--- config.mk ---
export PLATFORM = ihp-sg13g2
export DESIGN_NAME = board_ram_arbiter
export DESIGN_NICKNAME = d
export VERILOG_FILES = /design/src/rtl/board_arb_pkg.sv /design/src/rtl/board_arb_pick.sv /design/src/rtl/board_ram_arbiter.sv
export SDC_FILE = /design/constraint.sdc
export NUM_CORES = 1
export LEC_CHECK = 0
export BUFFER_PORTS_ARGS = -buffer_cell sg13g2_buf_4
export CAP_MARGIN = 20
export CELL_PAD_IN_SITES_DETAIL_PLACEMENT = 1
export CELL_PAD_IN_SITES_GLOBAL_PLACEMENT = 2
export CORE_ASPECT_RATIO = 1.1
export CORE_MARGIN = 18
export CORE_UTILIZATION = 24
export CTS_CLUSTER_DIAMETER = 50
export DETAILED_ROUTE_END_ITERATION = 8
export GPL_ROUTABILITY_DRIVEN = 0
export GPL_TIMING_DRIVEN = 0
export PLACE_DENSITY_LB_ADDON = 0.2
export SLEW_MARGIN = 20
export SYNTH_ARGS = -nofsm -noshare
export SYNTH_HDL_FRONTEND = slang
export SYNTH_HIERARCHICAL = 1
export SYNTH_SLANG_ARGS = --single-unit
--- constraint.sdc ---
create_clock -name CLOCK_50 -period 1.1 [get_ports CLOCK_50]
set_input_delay 0.11 -clock CLOCK_50 [delete_from_list [all_inputs] [get_ports CLOCK_50]]
set_output_delay 0.11 -clock CLOCK_50 [all_outputs]
set_load 0.05 [all_outputs]
--- src/rtl/board_arb_pkg.sv ---
`default_nettype none
// ============================================================================
//  Module      : board_arb_pkg
//  Description : Shared types and constants for the tile board RAM arbiter:
//                FSM state encoding, default geometry and requester indices.
//  Revision    : 1.0  initial release
// ============================================================================
package board_arb_pkg;

  // Arbiter FSM states; two bits cover the three states.
  typedef enum logic [1:0] {
    IDLE  = 2'd0,
    ISSUE = 2'd1,
    RESP  = 2'd2
  } arb_state_e;

  // Default geometry: three requesters, 16 tiles, 8-bit tile words.
  localparam int N_REQ_DEFAULT = 3;
  localparam int AW_DEFAULT    = 4;
  localparam int DW_DEFAULT    = 8;

  // Requester slot assignment.
  localparam int REQ_INIT = 0;
  localparam int REQ_GAME = 1;
  localparam int REQ_AUX  = 2;

endpackage
`default_nettype wire

--- src/rtl/board_arb_pick.sv ---
`default_nettype none
// ============================================================================
//  Module      : board_arb_pick
//  Description : Combinational winner picker for the board RAM arbiter.
//                With BOARD_ARB_RR_EN defined the search starts one past
//                the pointer (round robin); otherwise the lowest requesting
//                index wins and the pointer is ignored.
//  Revision    : 1.0  initial release
// ============================================================================
module board_arb_pick
  import board_arb_pkg::*;
#(
  parameter int N_REQ = N_REQ_DEFAULT,
  parameter int IW    = $clog2(N_REQ)
) (
  input  logic [N_REQ-1:0] req,
  input  logic [IW-1:0]    ptr,
  output logic [IW-1:0]    winner,
  output logic             found
);

`ifdef BOARD_ARB_RR_EN
  // Round robin: first requester found scanning upward from ptr+1, wrapping.
  always_comb begin : p_pick_rr
    int idx;
    idx    = 0;
    winner = '0;
    found  = 1'b0;
    for (int off = 1; off <= N_REQ; off++) begin
      idx = (int'(ptr) + off) % N_REQ;
      if (!found && req[IW'(idx)]) begin
        found  = 1'b1;
        winner = IW'(idx);
      end
    end
  end
`else
  // The pointer has no meaning under fixed priority.
  logic unused_ptr;
  assign unused_ptr = ^ptr;

  // Fixed priority: scanning downward lets the lowest index overwrite last.
  always_comb begin : p_pick_fixed
    winner = '0;
    found  = 1'b0;
    for (int i = N_REQ - 1; i >= 0; i--) begin
      if (req[IW'(i)]) begin
        found  = 1'b1;
        winner = IW'(i);
      end
    end
  end
`endif

endmodule
`default_nettype wire

--- src/rtl/board_ram_arbiter.sv ---
`default_nettype none
// ============================================================================
//  Module      : board_ram_arbiter
//  Description : Shares the single game-side port of the 16-tile board RAM
//                among the initializer, game FSM and auxiliary reader. One
//                transaction at a time: IDLE -> ISSUE (grant, RAM access)
//                -> RESP (completion, read data). The owner may chain
//                accesses with lock+req for atomic read-modify-write.
//                Define BOARD_ARB_RR_EN for round-robin arbitration;
//                default is fixed priority (lowest index wins).
//  Revision    : 1.0  initial release
// ============================================================================
module board_ram_arbiter
  import board_arb_pkg::*;
#(
  parameter int N_REQ = N_REQ_DEFAULT,
  parameter int AW    = AW_DEFAULT,
  parameter int DW    = DW_DEFAULT
) (
  input  logic                     CLOCK_50,
  input  logic                     reset,
  input  logic [N_REQ-1:0]         req,
  input  logic [N_REQ-1:0]         lock,
  input  logic [N_REQ*AW-1:0]      req_addr,
  input  logic [N_REQ-1:0]         req_we,
  input  logic [N_REQ*DW-1:0]      req_wdata,
  output logic [N_REQ-1:0]         gnt,
  output logic [N_REQ-1:0]         rvalid,
  output logic [DW-1:0]            rdata,
  output logic [AW-1:0]            ram_addr,
  output logic                     ram_we,
  output logic [DW-1:0]            ram_wdata,
  input  logic [DW-1:0]            ram_rdata,
  output logic                     busy,
  output logic [$clog2(N_REQ)-1:0] owner
);

  localparam int IW = $clog2(N_REQ);

  arb_state_e        state_q, state_d;
  logic [IW-1:0]     owner_q, owner_d;
  logic [N_REQ-1:0]  gnt_q, gnt_d;
  logic [N_REQ-1:0]  rvalid_q, rvalid_d;
  logic [AW-1:0]     ram_addr_q, ram_addr_d;
  logic              ram_we_q, ram_we_d;
  logic [DW-1:0]     ram_wdata_q, ram_wdata_d;
  logic              busy_q, busy_d;

  logic [IW-1:0]     pick_ptr;
  logic [IW-1:0]     winner;
  logic              found;

  // Slice selected for loading the RAM command: the fresh winner in IDLE,
  // the current owner for a locked continuation in RESP.
  logic [IW-1:0]     sel;
  logic [AW-1:0]     sel_addr;
  logic              sel_we;
  logic [DW-1:0]     sel_wdata;

`ifdef BOARD_ARB_RR_EN
  logic [IW-1:0]     ptr_q, ptr_d;

  // Pointer follows each fresh IDLE->ISSUE win; locked continuations leave it.
  always_comb begin
    ptr_d = ptr_q;
    if (state_q == IDLE && found) begin
      ptr_d = winner;
    end
  end

  // Round-robin pointer register; resets so that requester 0 is searched first.
  always_ff @(posedge CLOCK_50) begin
    if (reset) begin
      ptr_q <= IW'(N_REQ - 1);
    end else begin
      ptr_q <= ptr_d;
    end
  end

  assign pick_ptr = ptr_q;
`else
  assign pick_ptr = '0;
`endif

  board_arb_pick #(
    .N_REQ (N_REQ),
    .IW    (IW)
  ) u_pick (
    .req    (req),
    .ptr    (pick_ptr),
    .winner (winner),
    .found  (found)
  );

  // Extract the command fields of the selected requester.
  always_comb begin
    sel       = (state_q == IDLE) ? winner : owner_q;
    sel_addr  = req_addr[int'(sel)*AW +: AW];
    sel_we    = req_we[sel];
    sel_wdata = req_wdata[int'(sel)*DW +: DW];
  end

  // Next-state and next-output logic; every output is the registered copy.
  always_comb begin
    state_d     = state_q;
    owner_d     = owner_q;
    gnt_d       = '0;
    rvalid_d    = '0;
    ram_addr_d  = ram_addr_q;
    ram_we_d    = 1'b0;
    ram_wdata_d = ram_wdata_q;

    case (state_q)
      IDLE: begin
        if (found) begin
          state_d        = ISSUE;
          owner_d        = winner;
          gnt_d[winner]  = 1'b1;
          ram_addr_d     = sel_addr;
          ram_we_d       = sel_we;
          ram_wdata_d    = sel_wdata;
        end
      end
      ISSUE: begin
        state_d           = RESP;
        rvalid_d[owner_q] = 1'b1;
      end
      RESP: begin
        if (lock[owner_q] && req[owner_q]) begin
          state_d        = ISSUE;
          gnt_d[owner_q] = 1'b1;
          ram_addr_d     = sel_addr;
          ram_we_d       = sel_we;
          ram_wdata_d    = sel_wdata;
        end else begin
          state_d = IDLE;
        end
      end
      default: begin
        state_d = IDLE;
      end
    endcase

    busy_d = (state_d != IDLE);
  end

  // State and output registers; reset drops any in-flight transaction.
  always_ff @(posedge CLOCK_50) begin
    if (reset) begin
      state_q     <= IDLE;
      owner_q     <= '0;
      gnt_q       <= '0;
      rvalid_q    <= '0;
      ram_addr_q  <= '0;
      ram_we_q    <= 1'b0;
      ram_wdata_q <= '0;
      busy_q      <= 1'b0;
    end else begin
      state_q     <= state_d;
      owner_q     <= owner_d;
      gnt_q       <= gnt_d;
      rvalid_q    <= rvalid_d;
      ram_addr_q  <= ram_addr_d;
      ram_we_q    <= ram_we_d;
      ram_wdata_q <= ram_wdata_d;
      busy_q      <= busy_d;
    end
  end

  assign gnt       = gnt_q;
  assign rvalid    = rvalid_q;
  assign rdata     = ram_rdata;
  assign ram_addr  = ram_addr_q;
  assign ram_we    = ram_we_q;
  assign ram_wdata = ram_wdata_q;
  assign busy      = busy_q;
  assign owner     = owner_q;

endmodule
`default_nettype wire
-- After elaboration in Yosys (flattened, before gate mapping)
Cells that the tools add are included.
Widths: inputs -> output; s select.
- register bits after elaboration: 24
- bits of input ports: 55
- word-level logic and storage cells: 59
- $lt $le $gt $ge: 5
- eq/ne operators: 4
- shift operators: 2
- muxes and demuxes: 30
- bitwise gates (word level): 1
- reduce and logical (&&, ||, !) cells: 9
- operators by type and width (operator ; number):
    $shiftx 24x6->8 ; 1
    $mux 8 ; 2
    $pmux 8 s2 ; 1
    $mux 1 ; 12
    $shiftx 12x5->4 ; 1
    $lt 2x3->1 const B ; 3
    $mux 4 ; 2
    $pmux 4 s2 ; 1
    $bmux 1 s2 ; 3
    $mux 3 ; 2
    $pmux 2 s3 ; 1
    $pmux 3 s2 ; 1
    $demux 1 s2 ; 2
    $ge 2x1->1 const B ; 2
    $mux 2 ; 2
    $ne 2x2->1 const B ; 2
    $reduce_bool 2->1 ; 2
    $logic_and 1x1->1 ; 3
    $reduce_and 3->1 ; 1
    $eq 2x1->1 const B ; 1
    $eq 2x2->1 const B ; 1
    $logic_not 2->1 ; 1
    $pmux 1 s2 ; 1
    $reduce_and 2->1 ; 1
    other kinds (2) ; 2

-- Longest topological paths before layout
Gate-level depths: netlist (run 1).
- depth in word-level cells: 8
- mapped depth: 7
- depth with buffers taken out: 6

-- By module
The synthesis (run 1) kept the hierarchy.
- modules (own cells, without submodules) (module ; instances ; cells an instance ; area an instance (um^2) ; sequential area each (um^2)):
    board_ram_arbiter ; 1 ; 137 ; 2345.9 ; 1175.7
    board_arb_pick ; 1 ; 4 ; 32.7 ; 0.0

-- Worst setup path after synthesis (run 1)
OpenSTA, ideal clock, no wires.
- kind: register to register
- start point: register owner_q[0], in the netlist owner[0]
- end point: register ram_addr_q[2], in the netlist ram_addr[2]
- setup time: 130 ps
- arrival: 1062 ps
- path slack: -93 ps
- stages on the path, launching flop included: 7
- clock period less this slack: 1193 ps
- path through: dfrbpq_1 nand3b_1 a21o_1 a21o_1 buf_1 a221oi_1 nor3_1
- longest elaborated chain between the ends: 5
- elaborated cells between the ends (all ways): 12
- RTL lines (what ; line ; text):
    from (decl) ; board_ram_arbiter.sv:41 ; logic [IW-1:0] owner_q, owner_d;
    from (signal assigned) ; board_ram_arbiter.sv:160 ; owner_q <= owner_d;
    parallel branches: the longest is 5 deep, another holds $shiftx 12x5->4 ; n/a ;
    to (signal assigned) ; board_ram_arbiter.sv:163 ; ram_addr_q <= ram_addr_d;
    to (decl) ; board_ram_arbiter.sv:44 ; logic [AW-1:0] ram_addr_q, ram_addr_d;
Parallel ways; which one is timed is not known. The select of a mux whose other input is x is not followed.
A chain may end at the register's enable or synchronous reset.

-- Worst setup path in the final report (run 1)
- start point: register state_q[1]
- end point: register ram_wdata_q[6], in the netlist ram_wdata[6]
- longest elaborated chain between the ends: 5
- elaborated cells between the ends (all ways): 11
- RTL lines (what ; line ; text):
    from (decl) ; board_ram_arbiter.sv:40 ; arb_state_e state_q, state_d;
    from (signal assigned) ; board_ram_arbiter.sv:159 ; state_q <= state_d;
    $logic_not 2->1 ; board_ram_arbiter.sv:97, board_ram_arbiter.sv:113 ;
    $mux 2 ; board_ram_arbiter.sv:97 ; sel = (state_q == IDLE) ? winner : owner_q;
    $shiftx 24x6->8 ; board_ram_arbiter.sv:100 ; sel_wdata = req_wdata[int'(sel)*DW +: DW];
    $mux 8 (on tied branches) ; board_ram_arbiter.sv:129, board_ram_arbiter.sv:115 ;
    $pmux 8 s2 ; board_ram_arbiter.sv:113 ; case (state_q)
    to (signal assigned) ; board_ram_arbiter.sv:165 ; ram_wdata_q <= ram_wdata_d;
    to (decl) ; board_ram_arbiter.sv:46 ; logic [DW-1:0] ram_wdata_q, ram_wdata_d;
Parallel ways exist; a longest one is shown, timed or not. The select of a mux whose other input is x is not followed.

==> insert_results.sql, run 1 <==
INSERT INTO impl_metrics (metric_group, metric, value, unit) VALUES
('status', 'status', 'complete, but fails checks', ''),
('status', 'violated_checks', 'setup timing', ''),
('cells_and_area', 'final_net_count', '333', ''),
('grt', 'global_route.overflow_total', '0', ''),
('routing', 'num_vias', '1381', ''),
('routing', 'drt-metal2-wl', '4090', 'µm'),
('clock_tree', 'worst_skew_pair.late_latency', '0.19', 'ns'),
('floorplanning', 'floorplan.tapcells', '0', ''),
('setup_path', 'crit_required', '1.17', 'ns'),
('hold_path', 'timing.hold.worst.class', 'input pin to register', ''),
('place', 'numPlacedInstances', '246', ''),
('setup_path', 'worst-path-max-fanout', '8', ''),
('yosys', 'synth_area_per_cell', '16.9', 'µm²'),
('clock_tree', 'tritoncts_num_sinks', '24', ''),
('routing', 'wl_per_cell', '26.5', 'µm'),
('timing', 'hold_slack_final', '0.0523', 'ns'),
('clock_tree', 'ctsRootBufferMaster', 'sg13g2_buf_4', ''),
('timing', 'finalSetupViolCount', '12', ''),
('setup_path', 'worst_setup_path_end_kind', 'register', ''),
('place', 'dpl_cell_area', '3690', 'µm²'),
('place', 'post_dp_hpwl', '5850', 'µm'),
('yosys', 'syn_inst', '140', ''),
('cells_and_area', 'flow.area_growth_from_synthesis', '76.5', '%'),
('pwr', 'power.leakage', '348', 'nW'),
('floorplanning', 'floorplan.die_area', '18300', 'µm²'),
('setup_path', 'critPathArrivalTime', '1.26', 'ns'),
('routing', 'detail_route.iter0.violations', '72', ''),
('floorplanning', 'die_y', '140', 'µm'),
('grt', 'grt_pass1_wl', '10900', 'µm'),
('cells_and_area', 'antennaDiodeCount', '0', ''),
('floorplanning', 'core_area', '9600', 'µm²'),
('cells_and_area', 'mostFrequentLayoutCell', 'sg13g2_buf_4', ''),
('grt', 'grt_pass1_vias', '1568', ''),
('place', 'placement.io_buffers', '75', ''),
('pwr', 'power.ir.vdd_worst', '4120', 'µV'),
('clock_tree', 'clock_path_buffers', '2', ''),
('timing', 'period_needed', '1.19', 'ns'),
('routing', 'post_drt_via_cell_ratio', '4.97', ''),
('timing', 'final-max-slew-violation-count', '0', ''),
('routing', 'drc', '0', ''),
('timing', 'layout_worst_path_cycle_share', '1.08', ''),
('grt', 'grt_start_max_net_pins', '9', ''),
('floorplanning', 'i_o_pin_count', '85', ''),
('routing', 'route.final.wire_length', '7360', 'µm'),
('grt', 'grt.total_usage', '0.0552', ''),
('routing', 'drtAntennaViolNets', '0', ''),
('setup_path', 'kind_of_critical_path', 'register to register', ''),
('timing', 'grt_setup_unrepaired', 'true', ''),
('cells_and_area', 'layout.cells.most_common_list', 'sg13g2_buf_4, sg13g2_buf_1, sg13g2_tiehi', ''),
('cells_and_area', 'share_of_layout_cells_above_drive_strength_1', '0.392', ''),
('cells_and_area', 'final.fill_count', '687', ''),
('timing', 'slew_at_the_pin_with_the_worst_max_slew_slack', '0.200', 'ns'),
('routing', 'drt_pass1_iterations', '4', ''),
('routing', 'metal3_length', '3220', 'µm'),
('clock_tree', 'cts_tree', 'built', ''),
('yosys', 'yosysWarnings', '4', ''),
('floorplanning', 'rows', '27', ''),
('cells_and_area', 'final_area', '4190', 'µm²'),
('clock_tree', 'htree_num_levels', '2', ''),
('floorplanning', 'die-width', '131', 'µm'),
('routing', 'metal4_wirelength', '53', 'µm'),
('timing', 'finalHoldViolations', '0', ''),
('setup_path', 'worst_setup_path_start_kind', 'register', ''),
('timing', 'drv_fanout', '0', ''),
('timing', 'slew-limit-headroom', '0.920', ''),
('floorplanning', 'initial_utilization', '0.247', ''),
('timing', 'worst_clock_skew', '0.00431', 'ns'),
('flow_run', 'timing.max_cap.violations', '0', ''),
('clock_tree', 'worst_path_clk_slew', '0.05', 'ns'),
('grt', 'antenna_violations_before_repair', '0', ''),
('timing', 'maxClockFrequency', '841', 'MHz'),
('cells_and_area', 'instances_no_fill', '278', ''),
('pwr', 'cellPowerDensity', '590', 'nW/µm²'),
('cells_and_area', 'final_core_utilization', '0.436', ''),
('yosys', 'syn-cell-area', '2370', 'µm²'),
('timing', 'post-route-worst-setup-slack', '-0.0894', 'ns'),
('clock_tree', 'cts_inserted_buffers', '5', '');
==> flip-flops by register name, indices dropped and copies added, names as in the netlist <==
signal and cells:
state_q 2, ram_addr 4, ram_wdata 8, ram_we 1, rvalid 3, gnt 3, owner 2, busy 1
==> critical path, cell delays in order, from the launching register on <==
cell	delay, ns
sg13g2_dfrbpq_2	0.20
sg13g2_nor2_2	0.09
sg13g2_mux2_2	0.22
sg13g2_buf_8	0.09
sg13g2_buf_16	0.08
sg13g2_buf_1	0.07
sg13g2_mux2_1	0.12
sg13g2_a221oi_1	0.14
sg13g2_nor3_1	0.06
==> metal layers <==
layer   up-vias  track usage  part of all wire
Metal2      607        0.139              0.56
Metal5        -            0                 0
Metal3        9       0.0886              0.44
Metal1      765            -                 -
Metal4        0            0            0.0072
==> where the power goes <==
| group | switching, mW | total (mW) | internal [mW] |
|---|---|---|---|
| logic | 0.383 | 0.770 | 0.387 |
| clock network | 0.191 | 0.380 | 0.188 |
| registers | 0.0304 | 1.32 | 1.29 |
==> worst paths after layout <==
path / start / end / cells after the start / slack (ns)
worst max-delay path: state_q[1] / ram_wdata[6] / 8 / -0.09
worst min-delay path: reset / ram_wdata[0] / 2 / 0.05
worst max register to register: state_q[1] / ram_wdata[6] / 8 / -0.09
worst min register to register: ram_wdata[3] / ram_wdata[3] / 2 / 0.32
==> metrics by stage <==
step / setup TNS, ns / worst slack [ns] / power [mW]
after floorplan: 0 / 0.0132 / 1.69
after global placement: -1.57 / -0.162 / 1.96
after detailed placement: -3.59 / -0.401 / 1.97
after CTS: -0.398 / -0.0601 / 2.44
after global routing: -1.59 / -0.159 / 2.59
final: -0.602 / -0.0894 / 2.47
==> layout make-up <==
type / count / area [µm²] / share of cell area
Multi-Input combinational cell: 93 / 1050 / 0.251
Buffer: 15 / 145 / 0.0347
Timing Repair Buffer: 109 / 1510 / 0.361
Inverter: 5 / 29.0 / 0.00694
Tie cell: 25 / 181 / 0.0433
Sequential cell: 24 / 1180 / 0.283
Clock buffer: 7 / 87.1 / 0.0208
==> what timing repair did <==
action | CTS | global route
endpoints found under the hold margin | 0 | 0
setup buffers | 15 | 12
gates resized for setup | 25 | 14
hold buffers | 0 | 0
pin swaps | 16 | 12
setup endpoints to repair | 14 | 16
Note: power is estimated with default switching activity, not from simulation.
==> inputs of run 2 (changes only) <==
--- a/config.mk
+++ b/config.mk
@@ -10,8 +10,7 @@
 export CELL_PAD_IN_SITES_DETAIL_PLACEMENT = 1
 export CELL_PAD_IN_SITES_GLOBAL_PLACEMENT = 2
 export CORE_ASPECT_RATIO = 1.1
-export CORE_MARGIN = 18
-export CORE_UTILIZATION = 24
+export CORE_UTILIZATION = 29
 export CTS_CLUSTER_DIAMETER = 50
 export DETAILED_ROUTE_END_ITERATION = 8
 export GPL_ROUTABILITY_DRIVEN = 0
==> constraint.sdc (replaced) <==
create_clock -name CLOCK_50 -period 1.4 [get_ports CLOCK_50]
set_input_delay 0.14 -clock CLOCK_50 [delete_from_list [all_inputs] [get_ports CLOCK_50]]
set_output_delay 0.14 -clock CLOCK_50 [all_outputs]
set_load 0.05 [all_outputs]
==> run 2 against run 1 <==
  * The flow now finishes without violations
  * Clock power is 28% lower
  * Non-clock buffer count down 15
  * Sequential power shrank 22%
  * Critical path depth unchanged
  * Register-to-register slack improved by 0.20 ns
  * Final area down 7.8%
  * Sequential cell count unchanged
  * Combinational power fell by 32%
  * Fmax is 7.9% lower
  * Critical path type unchanged
  * Highest routed layer unchanged
==> insert_results.sql, run 2 (synthesis gave the netlist of run 1 again) <==
INSERT INTO impl_metrics (metric_group, metric, value, unit) VALUES
('hold_path', 'timing.hold.worst.class', 'input pin to register', ''),
('timing', 'final-max-slew-violation-count', '0', ''),
('setup_path', 'worst_setup_path_end_kind', 'register', ''),
('floorplanning', 'initial_utilization', '0.304', ''),
('cells_and_area', 'layout.cells.most_common_list', 'sg13g2_buf_4, sg13g2_buf_1, sg13g2_dfrbpq_1, sg13g2_tiehi, sg13g2_nor2_1', ''),
('pwr', 'power.leakage', '248', 'nW'),
('place', 'placement.io_buffers', '75', ''),
('clock_tree', 'cts_tree', 'built', ''),
('setup_path', 'kind_of_critical_path', 'register to register', ''),
('routing', 'detail_route.iter0.violations', '56', ''),
('cells_and_area', 'final.fill_count', '564', ''),
('setup_path', 'critical_path.max_stage_delay', '0.20', 'ns'),
('setup_path', 'slowest_cell_on_crit_path', 'sg13g2_dfrbpq_1', ''),
('timing', 'finalSetupViolCount', '0', ''),
('pwr', 'p_seq_frac', '0.564', ''),
('setup_path', 'worst_setup_path_start_kind', 'register', ''),
('grt', 'grt_pass1_wl', '10300', 'µm'),
('clock_tree', 'worst_path_clk_slew', '0.05', 'ns'),
('grt', 'antenna_violations_before_repair', '0', ''),
('floorplanning', 'floorplan.die_area', '15700', 'µm²'),
('clock_tree', 'clock_path_buffers', '2', ''),
('timing', 'slew-limit-headroom', '0.920', ''),
('clock_tree', 'ctsRootBufferMaster', 'sg13g2_buf_4', ''),
('cells_and_area', 'flow.area_growth_from_synthesis', '62.7', '%'),
('pwr', 'switching_share', '0.246', ''),
('timing', 'layout_worst_path_cycle_share', '0.922', ''),
('timing', 'maxClockFrequency', '774', 'MHz'),
('floorplanning', 'core_area', '7790', 'µm²'),
('clock_tree', 'cts_inserted_buffers', '5', ''),
('setup_path', 'crit_chain', 'buf_4 -> nand3_1 -> a21o_1 -> a21oi_1 -> buf_1 -> buf_2 -> nor2_1 -> nor3_1', ''),
('place', 'post_dp_hpwl', '5810', 'µm'),
('cells_and_area', 'share_of_layout_cells_above_drive_strength_1', '0.349', ''),
('floorplanning', 'floorplan.tapcells', '0', ''),
('place', 'numPlacedInstances', '246', ''),
('setup_path', 'critical-path-top-delay-family', 'buffers and inverters', ''),
('routing', 'post_drt_via_cell_ratio', '4.98', ''),
('floorplanning', 'rows', '24', ''),
('cells_and_area', 'largest_register_ffs', '8', ''),
('floorplanning', 'i_o_pin_count', '85', ''),
('timing', 'drv_fanout', '0', ''),
('status', 'status', 'completed', ''),
('routing', 'wl_per_cell', '26.5', 'µm'),
('pwr', 'p_int', '1.38', 'mW'),
('grt', 'grt_start_max_net_pins', '9', ''),
('grt', 'global_route.overflow_total', '0', ''),
('cells_and_area', 'instances_no_fill', '261', ''),
('routing', 'drt_pass1_iterations', '3', ''),
('clock_tree', 'htree_num_levels', '2', ''),
('routing', 'route.final.wire_length', '6900', 'µm'),
('floorplanning', 'die-width', '121', 'µm'),
('routing', 'num_vias', '1301', ''),
('timing', 'finalHoldViolations', '0', ''),
('cells_and_area', 'mostFrequentLayoutCell', 'sg13g2_buf_4', ''),
('place', 'dpl_cell_area', '3690', 'µm²'),
('routing', 'drc', '0', ''),
('clock_tree', 'tritoncts_num_sinks', '24', ''),
('setup_path', 'worst-path-max-fanout', '8', ''),
('grt', 'grt_pass1_vias', '1496', ''),
('setup_path', 'worstPathBufferInverterCount', '3', ''),
('routing', 'drtAntennaViolNets', '0', ''),
('pwr', 'power.share.clock', '0.150', ''),
('clock_tree', 'worst_skew_pair.late_latency', '0.19', 'ns'),
('timing', 'period_needed', '1.29', 'ns'),
('cells_and_area', 'final_area', '3860', 'µm²'),
('cells_and_area', 'antennaDiodeCount', '0', ''),
('grt', 'grt.total_usage', '0.0599', ''),
('timing', 'grt_setup_unrepaired', 'true', ''),
('pwr', 'netSwitchingPower', '0.452', 'mW'),
('timing', 'slew_at_the_pin_with_the_worst_max_slew_slack', '0.201', 'ns'),
('flow_run', 'timing.max_cap.violations', '0', ''),
('setup_path', 'critPathArrivalTime', '1.35', 'ns'),
('pwr', 'power.ir.vdd_worst', '2750', 'µV'),
('cells_and_area', 'final_net_count', '318', ''),
('pwr', 'cellPowerDensity', '475', 'nW/µm²'),
('timing', 'worst_clock_skew', '0.00590', 'ns'),
('pwr', 'power.combinational.fraction', '0.286', ''),
('setup_path', 'crit_required', '1.46', 'ns'),
('floorplanning', 'die_y', '130', 'µm');
-- run 2: changes by cell type in the layout (fill, tap and decap cells not counted), sizes merged --
cell  previous run  this run
buf            131       114
-- run 2: worst register-to-register path, stage delays in order, from the launching register on --
cell             delay (ns)
sg13g2_dfrbpq_1        0.20
sg13g2_buf_4           0.12
sg13g2_nand3_1         0.09
sg13g2_a21o_1          0.16
sg13g2_a21oi_1         0.16
sg13g2_buf_1           0.14
sg13g2_buf_2           0.14
sg13g2_nor2_1          0.05
sg13g2_nor3_1          0.09
-- run 2: power groups by stage --
stage | Combinational, mW | Sequential, mW | Clock (mW)
2_1_floorplan | 0.186 | 1.14 | 0
3_3_place_gp | 0.488 | 1.05 | 0
3_5_place_dp | 0.503 | 1.05 | 0
4_1_cts | 0.508 | 1.03 | 0.291
5_1_grt | 0.565 | 1.04 | 0.318
6_report | 0.524 | 1.03 | 0.275
-- run 2: path summary, 6_finish.rpt --
kind / startpoint / to / slack (ns) / depth (start not counted)
hold / removal: reset / ram_wdata[0] / 0.08 / 2
hold reg to reg: ram_wdata[2] / ram_wdata[2] / 0.31 / 2
setup / recovery: owner[0] / ram_wdata[3] / 0.11 / 8
setup reg to reg: owner[0] / ram_wdata[3] / 0.11 / 8
-- run 2: through the flow --
step	total power, mW	worst slack [ns]	setup TNS, ns	hold slack [ns]	util
2_1_floorplan	1.33	0.207	0	0.268	-
3_3_place_gp	1.54	0.105	0	0.299	0.465
3_5_place_dp	1.55	-0.100	-0.642	0.282	0.473
4_1_cts	1.83	0.0151	0	0.0755	0.483
5_1_grt	1.92	-0.0252	-0.0679	0.0837	0.495
6_report	1.83	0.109	0	0.0804	0.495
-- run 2: layout make-up --
class,count,area [µm²],share of cell area
multi-input cells,93,1020,0.265
plain buffers,16,134,0.0348
clock buffers,5,72.6,0.0188
inverters,5,27.2,0.00705
flip-flops and latches,24,1180,0.305
repair buffers,93,1250,0.323
tie cells,25,181,0.0470
-- run 2: what timing repair did --
action                     in CTS  in global routing
hold buffers                    0                  0
pin swaps                       1                  3
setup endpoints to repair       9                  8
setup buffers                   0                 10
gates resized for setup         5                  5
-- run 2: per-layer routing --
layer,vias to the layer above,GRT usage,wire length [µm]
Metal1,732,-,-
Metal2,567,0.132,3530
Metal3,2,0.109,3370
Metal4,0,0,6
Metal5,-,0,0
==> inputs of run 3 (changes only) <==
--- a/config.mk
+++ b/config.mk
@@ -10,13 +10,14 @@
 export CELL_PAD_IN_SITES_DETAIL_PLACEMENT = 1
 export CELL_PAD_IN_SITES_GLOBAL_PLACEMENT = 2
 export CORE_ASPECT_RATIO = 1.1
+export CORE_MARGIN = 30
 export CORE_UTILIZATION = 29
 export CTS_CLUSTER_DIAMETER = 50
 export DETAILED_ROUTE_END_ITERATION = 8
 export GPL_ROUTABILITY_DRIVEN = 0
 export GPL_TIMING_DRIVEN = 0
 export PLACE_DENSITY_LB_ADDON = 0.2
-export SLEW_MARGIN = 20
+export SLEW_MARGIN = 30
 export SYNTH_ARGS = -nofsm -noshare
 export SYNTH_HDL_FRONTEND = slang
 export SYNTH_HIERARCHICAL = 1
==> run 3 against run 2 <==
  * Sequential share of layout area rose by 0.35 points
  * Total power fell by 0.55%
  * Critical path depth fell by 1
  * Count of clock-buffer cells in the layout did not move
  * Wire length rose by 9.3%
  * Critical path type unchanged
==> insert_results.sql, run 3 (synthesis gave the netlist of run 1 again) <==
INSERT INTO impl_metrics (metric_group, metric, value, unit) VALUES
('status', 'status', 'completed', ''),
('grt', 'grt_pass1_vias', '1472', ''),
('cells_and_area', 'final_net_count', '313', ''),
('cells_and_area', 'largest_register_ffs', '8', ''),
('routing', 'wl_per_cell', '29.5', 'µm'),
('floorplanning', 'floorplan.die_area', '22600', 'µm²'),
('floorplanning', 'rows', '25', ''),
('hold_path', 'timing.hold.worst.class', 'input pin to register', ''),
('pwr', 'total_power', '1.82', 'mW'),
('setup_path', 'worst-r2r-setup-slack', '0.14', 'ns'),
('cells_and_area', 'final_core_utilization', '0.470', ''),
('clock_tree', 'tritoncts_num_sinks', '24', ''),
('flow_run', 'timing.max_cap.violations', '0', ''),
('grt', 'grtUsagemetal2', '0.118', ''),
('timing', 'layout_worst_path_cycle_share', '0.900', ''),
('clock_tree', 'htree_num_levels', '2', ''),
('setup_path', 'worstPathBufferInverterCount', '2', ''),
('cells_and_area', 'final.fill_count', '580', ''),
('setup_path', 'worst_r2r_path_depth', '7', ''),
('grt', 'grt_util_metal3', '0.0722', ''),
('hold_path', 'worst_hold_path.num_cells', '2', ''),
('setup_path', 'worst-path-max-fanout', '8', ''),
('routing', 'detail_route.iter0.violations', '39', ''),
('routing', 'route.final.wire_length', '7540', 'µm'),
('grt', 'grt_start_max_net_pins', '9', ''),
('clock_tree', 'ctsRootBufferMaster', 'sg13g2_buf_4', ''),
('grt', 'global_route.overflow_total', '0', ''),
('grt', 'antenna_violations_before_repair', '0', ''),
('clock_tree', 'clock_path_buffers', '2', ''),
('floorplanning', 'floorplan.tapcells', '0', ''),
('place', 'post_dp_hpwl', '6620', 'µm'),
('cells_and_area', 'final_area', '3820', 'µm²'),
('cells_and_area', 'share_of_layout_cells_above_drive_strength_1', '0.352', ''),
('pwr', 'power.ir.vdd_worst', '3000', 'µV'),
('grt', 'grt_pass1_wl', '11300', 'µm'),
('setup_path', 'worst_setup_path_end_kind', 'register', ''),
('floorplanning', 'i_o_pin_count', '85', ''),
('place', 'dpl_cell_area', '3690', 'µm²'),
('cells_and_area', 'mostFrequentLayoutCell', 'sg13g2_buf_4', ''),
('timing', 'finalSetupViolCount', '0', ''),
('timing', 'maxClockFrequency', '794', 'MHz'),
('cells_and_area', 'antennaDiodeCount', '0', ''),
('pwr', 'power.leakage', '273', 'nW'),
('routing', 'drc', '0', ''),
('cells_and_area', 'flow.area_growth_from_synthesis', '60.9', '%'),
('setup_path', 'critPathArrivalTime', '1.32', 'ns'),
('floorplanning', 'die-width', '146', 'µm'),
('floorplanning', 'initial_utilization', '0.292', ''),
('hold_path', 'hold_end', 'ram_wdata[0]', ''),
('timing', 'finalHoldViolations', '0', ''),
('timing', 'period_needed', '1.26', 'ns'),
('clock_tree', 'cts_tree', 'built', ''),
('setup_path', 'slowest_cell_on_crit_path', 'sg13g2_dfrbpq_1', ''),
('floorplanning', 'core_area', '8120', 'µm²'),
('cells_and_area', 'layout.cells.most_common_list', 'sg13g2_buf_4, sg13g2_dfrbpq_1, sg13g2_tiehi', ''),
('timing', 'setup_tns', '0', 'ns'),
('floorplanning', 'die_y', '155', 'µm'),
('setup_path', 'crit_chain', 'nor2_2 -> nor2b_1 -> a21oi_1 -> buf_1 -> buf_1 -> a221oi_1 -> nor3_1', ''),
('cells_and_area', 'seqCellArea', '1180', 'µm²'),
('timing', 'worst_clock_skew', '0.00383', 'ns'),
('cells_and_area', 'multi_input_comb_area', '1020', 'µm²'),
('timing', 'drv_fanout', '0', ''),
('routing', 'drtAntennaViolNets', '0', ''),
('timing', 'slew_at_the_pin_with_the_worst_max_slew_slack', '0.212', 'ns'),
('place', 'placement.io_buffers', '75', ''),
('setup_path', 'kind_of_critical_path', 'register to register', ''),
('setup_path', 'timing.rr.start', 'state_q[0]', ''),
('clock_tree', 'worst_skew_pair.late_latency', '0.19', 'ns'),
('setup_path', 'critical-path-top-delay-family', 'buffers and inverters', ''),
('setup_path', 'cpMostUsedCell', 'sg13g2_buf_1', ''),
('routing', 'drt_pass1_iterations', '4', ''),
('timing', 'slew-limit-headroom', '0.916', ''),
('setup_path', 'worst_setup_path_start_kind', 'register', ''),
('timing', 'final-max-slew-violation-count', '0', ''),
('routing', 'num_vias', '1276', ''),
('grt', 'grt.busiest_layer', 'Metal2', ''),
('hold_path', 'hold_path_startpoint', 'reset', ''),
('grt', 'grt.total_usage', '0.0463', ''),
('clock_tree', 'cts_inserted_buffers', '5', ''),
('clock_tree', 'worst_path_clk_slew', '0.05', 'ns'),
('setup_path', 'endpoint_of_the_worst_slack_reg_to_reg_timing_path', 'ram_wdata[3]', ''),
('setup_path', 'crit_required', '1.46', 'ns'),
('routing', 'post_drt_via_cell_ratio', '4.98', ''),
('setup_path', 'critical_path.max_stage_delay', '0.22', 'ns'),
('grt', 'global_route.usage.metal4', '0', ''),
('pwr', 'cellPowerDensity', '478', 'nW/µm²');
## run 3: through the flow
step | std cells | hold slack [ns] | setup WS [ns]
after floorplan | 163 | 0.268 | 0.207
after global placement | 238 | 0.301 | 0.0688
after detailed placement | 246 | 0.298 | -0.115
after CTS | 252 | 0.0868 | 0.0121
after global routing | 256 | 0.0832 | -0.00000544
final | 256 | 0.0915 | 0.141
## run 3: how the worst max path moves through the flow
stage                     depth (start not counted)  startpoint           end
after floorplan                                   6    owner[0]   ram_addr[2]
after global placement                            6    owner[0]  ram_wdata[5]
after detailed placement                          8    owner[0]  ram_wdata[3]
after CTS                                         7  state_q[0]   ram_addr[1]
after global routing                              8    owner[0]   ram_addr[2]
final                                             7  state_q[0]  ram_wdata[3]
## run 3: final cells by class
cell class | instances | share of cell area
Timing Repair Buffer | 89 | 0.317
Inverter | 5 | 0.00713
Tie cell | 25 | 0.0476
Buffer | 15 | 0.0333
Multi-Input combinational cell | 93 | 0.268
Sequential cell | 24 | 0.308
Clock buffer | 5 | 0.0190
## run 3: power breakdown
| part | internal, mW | switching, mW |
|---|---|---|
| Clock | 0.132 | 0.145 |
| Sequential | 1.01 | 0.0256 |
| Combinational | 0.233 | 0.279 |
## run 3: what timing repair did
action / in CTS / in global routing
setup buffers: 1 / 5
resized for setup: 3 / 5
endpoints found under the setup margin: 8 / 8
hold buffers: 0 / 0
pin swaps: 1 / 2
## run 3: layer usage
| metal | wire [µm] | share of wire |
|---|---|---|
| Metal3 | 3300 | 0.44 |
| Metal4 | 24 | 0.0032 |
| Metal5 | 0 | 0 |
| Metal2 | 4220 | 0.56 |
